**config.mk**
```make
export PLATFORM = ihp-sg13g2
export DESIGN_NAME = reg_list_sequencer
export DESIGN_NICKNAME = d
export VERILOG_FILES = /design/src/rtl/reg_list_sequencer.sv
export SDC_FILE = /design/constraint.sdc
export NUM_CORES = 1
export LEC_CHECK = 0
export BUFFER_PORTS_ARGS = -buffer_cell sg13g2_buf_2
export CORE_AREA = 20 20 99 102
export DETAILED_ROUTE_END_ITERATION = 6
export DIE_AREA = 0 0 119 122
export PLACE_DENSITY = 0.89
export SETUP_SLACK_MARGIN = 0.5
export SYNTH_ARGS = -nofsm -noshare
export SYNTH_HDL_FRONTEND = slang
export SYNTH_SLANG_ARGS = --single-unit
```
**constraint.sdc**
```tcl
create_clock -name clk_i -period 3.21 [get_ports clk_i]
set_input_delay 0.1605 -clock clk_i [delete_from_list [all_inputs] [get_ports clk_i]]
set_output_delay 0.1605 -clock clk_i [all_outputs]
set_load 0.01 [all_outputs]
```
**src/rtl/reg_list_sequencer.sv**
```systemverilog
// Multi-register transfer sequencer for PUSH/POP/LDM/STM. It turns a captured register
// list into one transfer micro-op per cycle, then issues one base-register writeback.
//
//  state  | meaning
//  IDLE   | waiting for start_i; the accept cycle stalls the pipeline
//  SEQ    | one micro-op per cycle, lowest pending register first, extra register last
//  SP_UPD | one-cycle base writeback of 4 x count on register 13
module reg_list_sequencer #(
    parameter int ADDR_WIDTH = 4,
    parameter int WORD       = 32
) (
    input  logic                  clk_i,
    input  logic                  reset_i,
    input  logic                  start_i,
    input  logic                  flush_i,
    input  logic                  is_load_i,
    input  logic [7:0]            reg_list_i,
    input  logic                  extra_reg_i,
    output logic                  stall_pipeline_o,
    output logic                  uop_valid_o,
    output logic                  uop_is_load_o,
    output logic [ADDR_WIDTH-1:0] reg_addr_o,
    output logic [WORD-1:0]       offset_o,
    output logic                  sp_update_o,
    output logic [WORD-1:0]       sp_adjust_o,
    output logic                  busy_o
);

    typedef enum logic [1:0] {
        IDLE   = 2'd0,
        SEQ    = 2'd1,
        SP_UPD = 2'd2
    } state_t;

    state_t          state_q, state_d;
    logic [7:0]      list_q, list_d;
    logic            extra_q, extra_d;
    logic            ld_q, ld_d;
    logic [3:0]      idx_q, idx_d;
    logic [WORD-1:0] adj_q, adj_d;

    logic [3:0]      cnt;
    logic [2:0]      sel;
    logic [7:0]      list_rest;

    always_ff @(posedge clk_i or negedge reset_i) begin
        if (!reset_i) begin
            state_q <= IDLE;
            list_q  <= '0;
            extra_q <= 1'b0;
            ld_q    <= 1'b0;
            idx_q   <= '0;
            adj_q   <= '0;
        end else begin
            state_q <= state_d;
            list_q  <= list_d;
            extra_q <= extra_d;
            ld_q    <= ld_d;
            idx_q   <= idx_d;
            adj_q   <= adj_d;
        end
    end

    always_comb begin
        cnt = {3'b000, extra_reg_i};
        for (int i = 0; i < 8; i++) begin
            cnt = cnt + {3'b000, reg_list_i[i]};
        end
        sel = 3'd0;
        for (int i = 7; i >= 0; i--) begin
            if (list_q[i]) sel = 3'(i);
        end
        list_rest = list_q & ~(8'b1 << sel);
    end

    always_comb begin
        state_d          = state_q;
        list_d           = list_q;
        extra_d          = extra_q;
        ld_d             = ld_q;
        idx_d            = idx_q;
        adj_d            = adj_q;
        stall_pipeline_o = 1'b0;
        uop_valid_o      = 1'b0;
        uop_is_load_o    = 1'b0;
        reg_addr_o       = '0;
        offset_o         = '0;
        sp_update_o      = 1'b0;
        sp_adjust_o      = adj_q;
        busy_o           = 1'b0;

        // Outputs are forced low while reset is held, even against a live start_i.
        if (reset_i) begin
            busy_o = (state_q != IDLE);
            unique case (state_q)
                IDLE: begin
                    if (start_i && !flush_i) begin
                        stall_pipeline_o = 1'b1;
                        list_d           = reg_list_i;
                        extra_d          = extra_reg_i;
                        ld_d             = is_load_i;
                        idx_d            = '0;
                        adj_d            = WORD'({cnt, 2'b00});
                        state_d          = (cnt != 4'd0) ? SEQ : SP_UPD;
                    end
                end
                SEQ: begin
                    if (flush_i) begin
                        list_d  = '0;
                        extra_d = 1'b0;
                        state_d = IDLE;
                    end else begin
                        stall_pipeline_o = 1'b1;
                        uop_valid_o      = 1'b1;
                        uop_is_load_o    = ld_q;
                        offset_o         = WORD'({idx_q, 2'b00});
                        idx_d            = idx_q + 4'd1;
                        if (list_q != 8'd0) begin
                            reg_addr_o = ADDR_WIDTH'(sel);
                            list_d     = list_rest;
                            if (list_rest == 8'd0 && !extra_q) state_d = SP_UPD;
                        end else begin
                            reg_addr_o = ld_q ? ADDR_WIDTH'(15) : ADDR_WIDTH'(14);
                            extra_d    = 1'b0;
                            state_d    = SP_UPD;
                        end
                    end
                end
                SP_UPD: begin
                    if (!flush_i) begin
                        sp_update_o = 1'b1;
                        reg_addr_o  = ADDR_WIDTH'(13);
                    end
                    state_d = IDLE;
                end
                default: state_d = IDLE;
            endcase
        end
    end

endmodule

```
==> flow_summary.json, run 1 <==
{
  "final-hold-violation-count": 0,
  "share_clk_of_total_power": 0.107,
  "cts_buffers": 5,
  "diodes": 0,
  "crit_path_start_kind": "flop",
  "syn_inst": 270,
  "drc": 0,
  "max-slew-margin-rel": 0.8549,
  "largest_net_degree_at_the_start_of_global_routing": 9,
  "cts_setup_buffers": 0,
  "synth.avg_cell_area_um2": 12.08,
  "timing.setup.critical_path_class": "flop to output port",
  "cellInternalPower_mw": 0.6875,
  "final_cell_mix": "56 x tielo, 31 x nor2_1, 30 x buf_2",
  "clk_path_buf_depth": 2,
  "synth_compound_gate_area_share": 0.1757,
  "worst_ir_drop_vdd_mv": 2.906,
  "initial_antenna_violation_count": 0,
  "area_delta_synth_final_pct": 9.900,
  "path_clk_slew_ns": 0.04,
  "detail-route-antenna-nets": 0,
  "well_tap_count": 0,
  "switching_fraction": 0.3214,
  "fin_ws_ns": 1.653,
  "post_cts_hold_buffer_count": 0,
  "gr-total-overflow": 0,
  "hold_class": "primary input to flop",
  "worst_ep_arrival_time_ns": 1.40,
  "grt_setup_unrepaired": "false",
  "via_density": 5.487,
  "path_cells": "nor4_1 > nand3_1 > nor2_1 > a22oi_1 > o21ai_1 > buf_2",
  "timing.critical_path.max_delay_family": "simple AND/OR/NAND/NOR gates",
  "post-route-min-period_ns": 1.557,
  "place_congestion": 0.5711,
  "cts_repair_resize_count": 0,
  "dpl_worst_slack_ns": 1.572,
  "floorplan.die.width_um": 119,
  "synth_xor_xnor_area_share": 0.06229,
  "h-tree-depth": 2,
  "core_ar_mm2": 0.005951,
  "place_hpwl_um": 6054,
  "standard_cell_row_count": 20,
  "place_area_mm2": 0.003513,
  "cts_tree": "built",
  "status": "complete, no violations",
  "effective_utilization_at_floorplan": 0.5482,
  "clock.fmax_mhz": 642.4,
  "synth.distinct_cells": 29,
  "wl_per_cell_um": 22.99,
  "yosysWarningCount": 1,
  "drt_first_iter_violations": 96,
  "final_max_slew_viol_count": 0,
  "die-height_um": 122,
  "timing.critical_path.required_ns": 3.05,
  "cp_num_buf_inv": 1,
  "drv_fanout": 0,
  "final_area_mm2": 0.003585,
  "clk_latency_ns": 0.19,
  "crit_fanout": 7,
  "drt_pass_1_iters": 4,
  "max_cap_viol_count": 0,
  "post_layout_nonfiller_instances": 304,
  "critical-path-max-stage-delay_ns": 0.27,
  "skew_ns": 0.001347,
  "p_leak_nw": 163.7,
  "design.die.area_mm2": 0.01452,
  "final_total_negative_setup_slack_ns": 0,
  "timing.final.setup_violations": 0,
  "synth_comb_area_leader": "simple AND/OR/NAND/NOR gates",
  "combPwrFrac": 0.350,
  "track_usage": 0.06738,
  "switchingPower_mw": 0.3257,
  "io_buffers": 30,
  "tritoncts_num_sinks": 20,
  "synth.ff_latch_count": 20,
  "post_synth_and_or_nand_nor_area_fraction": 0.2470,
  "synth_top_flop_cell": "dfrbpq_1",
  "nNetsFinal": 320,
  "layout-drive-gt1-share": 0.1316,
  "ios": 87,
  "synth_seq_area_share": 0.3003,
  "timing.critical_path.to_type": "output port",
  "netlist_area_mm2": 0.003262,
  "drt-total-wl_um": 6988,
  "slowest_stage": "nor4_1",
  "finalCritPeriodShare": 0.4850,
  "cts.root.buffer_cell": "buf_4",
  "dpl.cell_count": 299,
  "grt_first_pass_wirelength_um": 10840,
  "first_global_vias": 1680,
  "final_common_cell": "tielo",
  "yosys-mux-area-fraction": 0.04116,
  "tightest_slew_ns": 0.3638,
  "power.density_cell_area_mw_per_mm2": 282.6,
  "power.share.sequential": 0.543,
  "via_count": 1668
}
power by group through the flow:
| stage | registers (mW) | logic, mW | clock network (mW) |
|---|---|---|---|
| final | 0.550 | 0.355 | 0.108 |
| after detailed placement | 0.552 | 0.348 | 0 |
| after global routing | 0.558 | 0.403 | 0.119 |
| after CTS | 0.548 | 0.350 | 0.111 |
| after floorplan | 0.537 | 0.269 | 0 |
| after global placement | 0.548 | 0.337 | 0 |
flip-flops by register name (all words and copies together), names as in the netlist:
register and flops:
extra_q 1, sp_adjust_o 4, state_q 2, list_q 8, idx_q 4, ld_q 1
per-stage QoR:
step                  util  power, mW  hold slack (ns)
floorplan                -     0.8055           0.2575
global placement    0.5902     0.8855           0.2714
detailed placement  0.5902     0.9008           0.2876
CTS                 0.6024      1.009           0.1619
global route        0.6024      1.080           0.1527
finish              0.6024      1.013           0.1683
cells in the mapped netlist (2+ instances only):
master,n,share of area
nand4_1,3,0.010
xnor2_1,9,0.040
nand3b_1,2,0.0078
nor2_1,31,0.069
inv_1,16,0.027
or2_1,4,0.011
a221oi_1,4,0.018
and3_1,2,0.0078
nor3_1,6,0.017
mux2_1,3,0.017
nand2b_1,5,0.014
dfrbpq_1,20,0.30
and2_1,5,0.014
buf_1,61,0.14
o21ai_1,27,0.075
a22oi_1,4,0.013
nor2b_1,6,0.017
nand2_1,15,0.033
buf_4,2,0.0089
and4_1,2,0.0089
xor2_1,5,0.022
a21o_1,10,0.039
nor4_1,4,0.013
nand3_1,6,0.017
a21oi_1,11,0.031
mux2_2,4,0.024
worst paths after layout:
kind                       cells after the start        endpoint           start  slack [ns]
setup / recovery                               6   reg_addr_o[0]       list_q[1]        1.65
hold / removal                                 2            ld_q       is_load_i        0.17
setup reg to reg                               7       list_q[3]       list_q[1]        1.75
hold reg to reg                                2  sp_adjust_o[2]  sp_adjust_o[2]        0.29
max in group asynchronous                      3       list_q[2]         reset_i        2.54
min in group asynchronous                      1      state_q[1]         reset_i        0.18
worst reg2reg max path, stage by stage (launching register included):
cell and delay, ns:
dfrbpq_1 0.23, nor4_1 0.27, nand3_1 0.20, nor2_1 0.19
a21o_1 0.24, a21oi_1 0.06, nand2b_1 0.10, o21ai_1 0.04
area by class of cell:
cell class / instances / area [um^2]
flip-flops and latches: 20 / 979.8
clock buffers: 5 / 72.58
inverters: 16 / 87.09
tie cells: 56 / 406.4
fillers: 325 / 2366
repair buffers: 37 / 323.0
multi-input cells: 170 / 1716
routing by layer:
| metal | routed length [um] | GRT usage | up-vias |
|---|---|---|---|
| Metal3 | 3111 | 0.1079 | 45 |
| Metal1 | - | - | 881 |
| Metal4 | 187 | 0 | 0 |
| Metal5 | 0 | 0 | - |
| Metal2 | 3690 | 0.1707 | 742 |
kinds of logic (layout without fill, tap and decap cells):
| family | count (synthesis) | after routing |
|---|---|---|
| other | 1 | 56 |
| buffers and inverters | 79 | 58 |
| AO/OA/AOI/OAI | 56 | 56 |
| XOR/XNOR | 14 | 14 |
| flip-flops | 20 | 20 |
| AND/OR/NAND/NOR | 93 | 93 |
| multiplexers | 7 | 7 |
No activity file was read; power rests on OpenSTA's default activity.
==> run 2: changes to the inputs <==
Settings changed: CORE_AREA 20 20 99 102 to 20 20 102 105, DIE_AREA 0 0 119 122 to 0 0 122 125, PLACE_DENSITY 0.89 to 0.83.
Clock period 3.21 ns to 1.6 ns, I/O delays scaled along.
==> run 2 against run 1 <==
Clock-buffer cell count is 2 higher. Largest power group unchanged. Largest cell class unchanged. Sequential share of layout area fell by 3.1 points. Highest routed layer is now Metal5. Routed wire length is 20% higher. Cell area rose by 14%. Cell count rose by 15%.
==> flow_summary.json, run 2 (synthesis gave the netlist of run 1 again) <==
{
  "timing.critical_path.max_delay_family": "compound AO/OA/AOI/OAI gates",
  "timing.setup.critical_path_class": "flop to flop",
  "die-height_um": 125,
  "drt_first_iter_violations": 104,
  "drt-total-wl_um": 8356,
  "place_hpwl_um": 5982,
  "crit_fanout": 3,
  "first_global_vias": 1913,
  "final_total_negative_setup_slack_ns": 0,
  "max_cap_viol_count": 0,
  "tritoncts_num_sinks": 20,
  "postLayoutCoreUtil": 0.6300,
  "diodes": 0,
  "slowest_stage": "dfrbpq_2",
  "final-hold-violation-count": 0,
  "path_clk_slew_ns": 0.04,
  "final_common_cell": "tielo",
  "clock.fmax_mhz": 769.4,
  "place_congestion": 0.5904,
  "layout-drive-gt1-share": 0.1748,
  "design.die.area_mm2": 0.01525,
  "cts_tree": "built",
  "p_leak_nw": 165.8,
  "track_usage": 0.07257,
  "cts_buffers": 5,
  "total_power_mw": 2.299,
  "post-route-min-period_ns": 1.300,
  "initial_antenna_violation_count": 0,
  "nNetsFinal": 363,
  "grt_first_pass_wirelength_um": 12140,
  "critical-path-max-stage-delay_ns": 0.20,
  "standard_cell_row_count": 21,
  "timing.critical_path.required_ns": 1.68,
  "via_count": 1948,
  "area_delta_synth_final_pct": 25.08,
  "finalCritPeriodShare": 0.8124,
  "clk_path_buf_depth": 2,
  "number_of_flip_flops_in_the_largest_register": 8,
  "effective_utilization_at_floorplan": 0.5036,
  "power.density_cell_area_mw_per_mm2": 563.4,
  "clk_latency_ns": 0.19,
  "ios": 87,
  "regToRegSetupSlack_ns": 0.30,
  "timing.final.setup_violations": 0,
  "max_flop_register": "list_q",
  "timing.critical_path.to_type": "flop",
  "drc": 0,
  "skew_ns": 0.001820,
  "tightest_slew_ns": 0.2713,
  "status": "complete, no violations",
  "final_cell_mix": "56 x tielo, 46 x buf_1, 31 x buf_2",
  "via_density": 5.582,
  "worst_ir_drop_vdd_mv": 6.716,
  "drv_fanout": 0,
  "cts.root.buffer_cell": "buf_4",
  "post_cts_hold_buffer_count": 0,
  "well_tap_count": 0,
  "core_ar_mm2": 0.006477,
  "dpl.cell_count": 302,
  "path_cells": "nor4_2 > buf_1 > buf_1 > nand2_1 > a221oi_1 > nand3_1 > a21o_1 > a21o_1",
  "final_max_slew_viol_count": 0,
  "gr-total-overflow": 0,
  "h-tree-depth": 2,
  "detail-route-antenna-nets": 0,
  "grt_setup_unrepaired": "true",
  "worst_ep_arrival_time_ns": 1.38,
  "hold_class": "primary input to flop",
  "wl_per_cell_um": 23.94,
  "io_buffers": 30,
  "largest_net_degree_at_the_start_of_global_routing": 9,
  "hold_ws_ns": 0.08555,
  "floorplan.die.width_um": 122,
  "post_layout_nonfiller_instances": 349,
  "max-slew-margin-rel": 0.8918,
  "drt_pass_1_iters": 4,
  "cp_num_buf_inv": 2,
  "crit_path_start_kind": "flop"
}
[run 2: worst paths after layout]
path,startpoint,to,depth (start not counted)
worst min register to register,sp_adjust_o[2],sp_adjust_o[2],2
worst max register to register,list_q[3],state_q[0],8
worst max-delay path,list_q[3],state_q[0],8
worst min-delay path,is_load_i,ld_q,2
min in group asynchronous,reset_i,idx_q[1],2
max in group asynchronous,reset_i,sp_adjust_o[3],4
[run 2: per-stage QoR]
step	area [um^2]	setup slack, ns
2_1_floorplan	3701	0.3009
3_3_place_gp	3558	0.1718
3_5_place_dp	3558	0.1004
4_1_cts	3984	0.3984
5_1_grt	4081	0.1717
6_report	4081	0.3002
[run 2: where the power goes]
| part | switching, mW | internal (mW) | total [mW] |
|---|---|---|---|
| clock | 0.118 | 0.129 | 0.247 |
| sequential | 0.122 | 0.982 | 1.10 |
| combinational | 0.526 | 0.422 | 0.948 |
| total | 0.766 | 1.53 | 2.30 |
[run 2: final cells by class]
type                            count  area [um^2]
Clock buffer                        7        87.09
Sequential cell                    20        990.7
Multi-Input combinational cell    170         1753
Timing Repair Buffer               80        753.0
Fill cell                         370         2397
Inverter                           16        90.72
Tie cell                           56        406.4
[run 2: worst register-to-register path: cells and delay by family, from the launching register on]
kind / cells / stage delay [ns]
DFF: 1 / 0.20
and+or+nand+nor: 3 / 0.38
buffers and inverters: 2 / 0.18
AOI/OAI and AO/OA: 3 / 0.42
[run 2: metal layers]
metal | GRT usage | vias up | wire length [um]
Metal5 | 0 | - | 11
Metal3 | 0.1107 | 100 | 3501
Metal4 | 0.003039 | 4 | 559
Metal2 | 0.1841 | 878 | 4284
Metal1 | - | 966 | -
[run 2: what timing repair did]
item | in CTS | in global routing
gates resized for setup | 17 | 6
cloned | 0 | 0
setup buffers | 29 | 11
pin swaps | 23 | 14
endpoints found under the setup margin | 21 | 21
==> run 3: changes to the inputs <==
Settings changed: CORE_AREA 20 20 102 105 to 20 20 106 109, DIE_AREA 0 0 122 125 to 0 0 126 129, PLACE_DENSITY 0.83 to 0.8.
Clock period 1.6 ns to 1.1 ns, I/O delays scaled along.
==> run 3 against run 2 <==
Via count is 3.3% higher. Routed wire length is 1.8% higher. Clock power is 47% higher. Die area is 6.6% higher. The flow now finishes with violations (negative setup slack). Critical path depth is 4 higher. Critical path type unchanged. Non-clock buffer count is 46 higher. Global-route usage is 0.15 points lower. Setup slack worse by 0.44 ns. Highest routed layer is now Metal4. Cell count is 13% higher. Register-to-register slack worse by 0.44 ns. Sequential cell count stayed put.
==> flow_summary.json, run 3 (synthesis gave the netlist of run 1 again) <==
{
  "first_global_vias": 1988,
  "hold_class": "primary input to flop",
  "path_cells": "nor4_2 > buf_2 > nand2_2 > buf_1 > buf_1 > buf_1 > buf_1 > buf_1 > buf_2 > buf_2 > a21oi_2 > o21ai_1",
  "diodes": 0,
  "place_congestion": 0.6065,
  "reg_to_reg_critical_path_endpoint": "list_q[6]",
  "tritoncts_num_sinks": 20,
  "standard_cell_row_count": 22,
  "detail-route-antenna-nets": 0,
  "ios": 87,
  "post_layout_nonfiller_instances": 396,
  "max_flop_register": "list_q",
  "clk_path_buf_depth": 2,
  "timing.setup.critical_path_class": "flop to flop",
  "grt_setup_unrepaired": "true",
  "violations": "negative setup slack",
  "gr-total-overflow": 0,
  "well_tap_count": 0,
  "final_total_negative_setup_slack_ns": -1.103,
  "timing.critical_path.max_delay_family": "buffers and inverters",
  "regToRegSetupSlack_ns": -0.14,
  "cts_tree": "built",
  "min_from": "is_load_i",
  "place_hpwl_um": 6305,
  "status": "finished, violations left",
  "r2r_cells": 12,
  "effective_utilization_at_floorplan": 0.4591,
  "max_cap_viol_count": 0,
  "finalCritPeriodShare": 1.123,
  "crit_fanout": 2,
  "nNetsFinal": 409,
  "io_buffers": 30,
  "h-tree-depth": 2,
  "layout-drive-gt1-share": 0.2551,
  "final_common_cell": "buf_1",
  "initial_antenna_violation_count": 0,
  "timing.critical_path.to_type": "flop",
  "skew_ns": 0.005096,
  "grt_first_pass_wirelength_um": 12800,
  "timing.critical_path.required_ns": 1.18,
  "whs_path_depth": 2,
  "p_leak_nw": 180.6,
  "max-slew-margin-rel": 0.9073,
  "die-height_um": 129,
  "worst_ep_arrival_time_ns": 1.32,
  "via_count": 2012,
  "drv_fanout": 0,
  "critical-path-max-stage-delay_ns": 0.19,
  "wl_per_cell_um": 21.48,
  "cp_num_buf_inv": 8,
  "drt_pass_1_iters": 4,
  "path_clk_slew_ns": 0.04,
  "design.die.area_mm2": 0.01625,
  "cts.root.buffer_cell": "buf_4",
  "final-hold-violation-count": 0,
  "clock.fmax_mhz": 809.2,
  "worst_r2r_startpoint": "list_q[1]",
  "largest_net_degree_at_the_start_of_global_routing": 9,
  "post_cts_hold_buffer_count": 0,
  "fill_cells": 382,
  "place_area_mm2": 0.003954,
  "core_ar_mm2": 0.007105,
  "floorplan.die.width_um": 126,
  "track_usage": 0.07112,
  "crit_path_start_kind": "flop",
  "via_density": 5.081,
  "drt-total-wl_um": 8508,
  "post-route-min-period_ns": 1.236,
  "number_of_flip_flops_in_the_largest_register": 8,
  "final_area_mm2": 0.004654,
  "fin_ws_ns": -0.1358,
  "final_cell_mix": "75 x buf_1, 56 x tielo, 43 x buf_2",
  "final_max_slew_viol_count": 0,
  "area_delta_synth_final_pct": 42.66,
  "drt_first_iter_violations": 69,
  "slowest_stage": "dfrbpq_2",
  "dpl.cell_count": 345,
  "hold_worst_path_end": "ld_q",
  "worst_ir_drop_vdd_mv": 6.890,
  "cts_buffers": 5,
  "postLayoutCoreUtil": 0.6550,
  "tightest_slew_ns": 0.2324,
  "clk_latency_ns": 0.19,
  "timing.final.setup_violations": 14,
  "drc": 0,
  "path_common_cell": "buf_1",
  "power.density_cell_area_mw_per_mm2": 793.8
}
-- run 3: cell types whose count changed in the layout (fill, tap and decap cells not counted), sizes merged --
cell  previous run  this run
buf             87       134
-- run 3: routing by layer --
layer   wire length, um  GRT usage  part of all wire
Metal2             4611     0.1886              0.54
Metal3             3499     0.1073              0.41
Metal4              398          0             0.047
Metal5                0          0                 0
-- run 3: worst reg2reg max path: stages (launching register included) --
cell and delay [ns]:
dfrbpq_2 0.19, nor4_2 0.17, buf_2 0.13, nand2_2 0.05, buf_1 0.07, buf_1 0.06, buf_1 0.06, buf_1 0.06
buf_1 0.06, buf_2 0.07, buf_2 0.07, a21oi_2 0.06, o21ai_1 0.06
-- run 3: how the worst max path moves through the flow --
stage,from,to,slack (ns),cells past startpoint
CTS,list_q[2],state_q[0],-0.10,7
floorplan,reg_list_i[3],sp_adjust_o[3],-0.17,7
global route,list_q[1],list_q[6],-0.20,12
finish,list_q[1],list_q[6],-0.14,12
detailed placement,reg_list_i[3],sp_adjust_o[4],-0.32,9
global placement,reg_list_i[1],sp_adjust_o[3],-0.25,9
-- run 3: what timing repair did --
item                       4_1_cts  5_1_grt
pin swaps                       28       18
setup buffers                   35        8
resized for setup               25       19
setup endpoints to repair       33       33
-- run 3: power breakdown --
part | internal, mW | switching, mW
logic | 0.851 | 0.892
registers | 1.43 | 0.160
clock network | 0.198 | 0.166
-- run 3: area by class of cell --
cell class                      count  area (um^2)  share of cell area
Clock buffer                        8        94.35             0.02027
Inverter                           16        105.2             0.02261
Multi-Input combinational cell    170         1851              0.3977
Sequential cell                    20        990.7              0.2129
Tie cell                           56        406.4             0.08733
Timing Repair Buffer              126         1207              0.2593
-- run 3: stage by stage --
step	hold WS (ns)	setup WS (ns)	total power, mW
detailed placement	0.2469	-0.3189	2.913
floorplan	0.1520	-0.1741	2.489
finish	0.05608	-0.1358	3.694
global placement	0.2501	-0.2529	2.876
CTS	0.05129	-0.1015	3.512
global route	0.03873	-0.2002	3.924
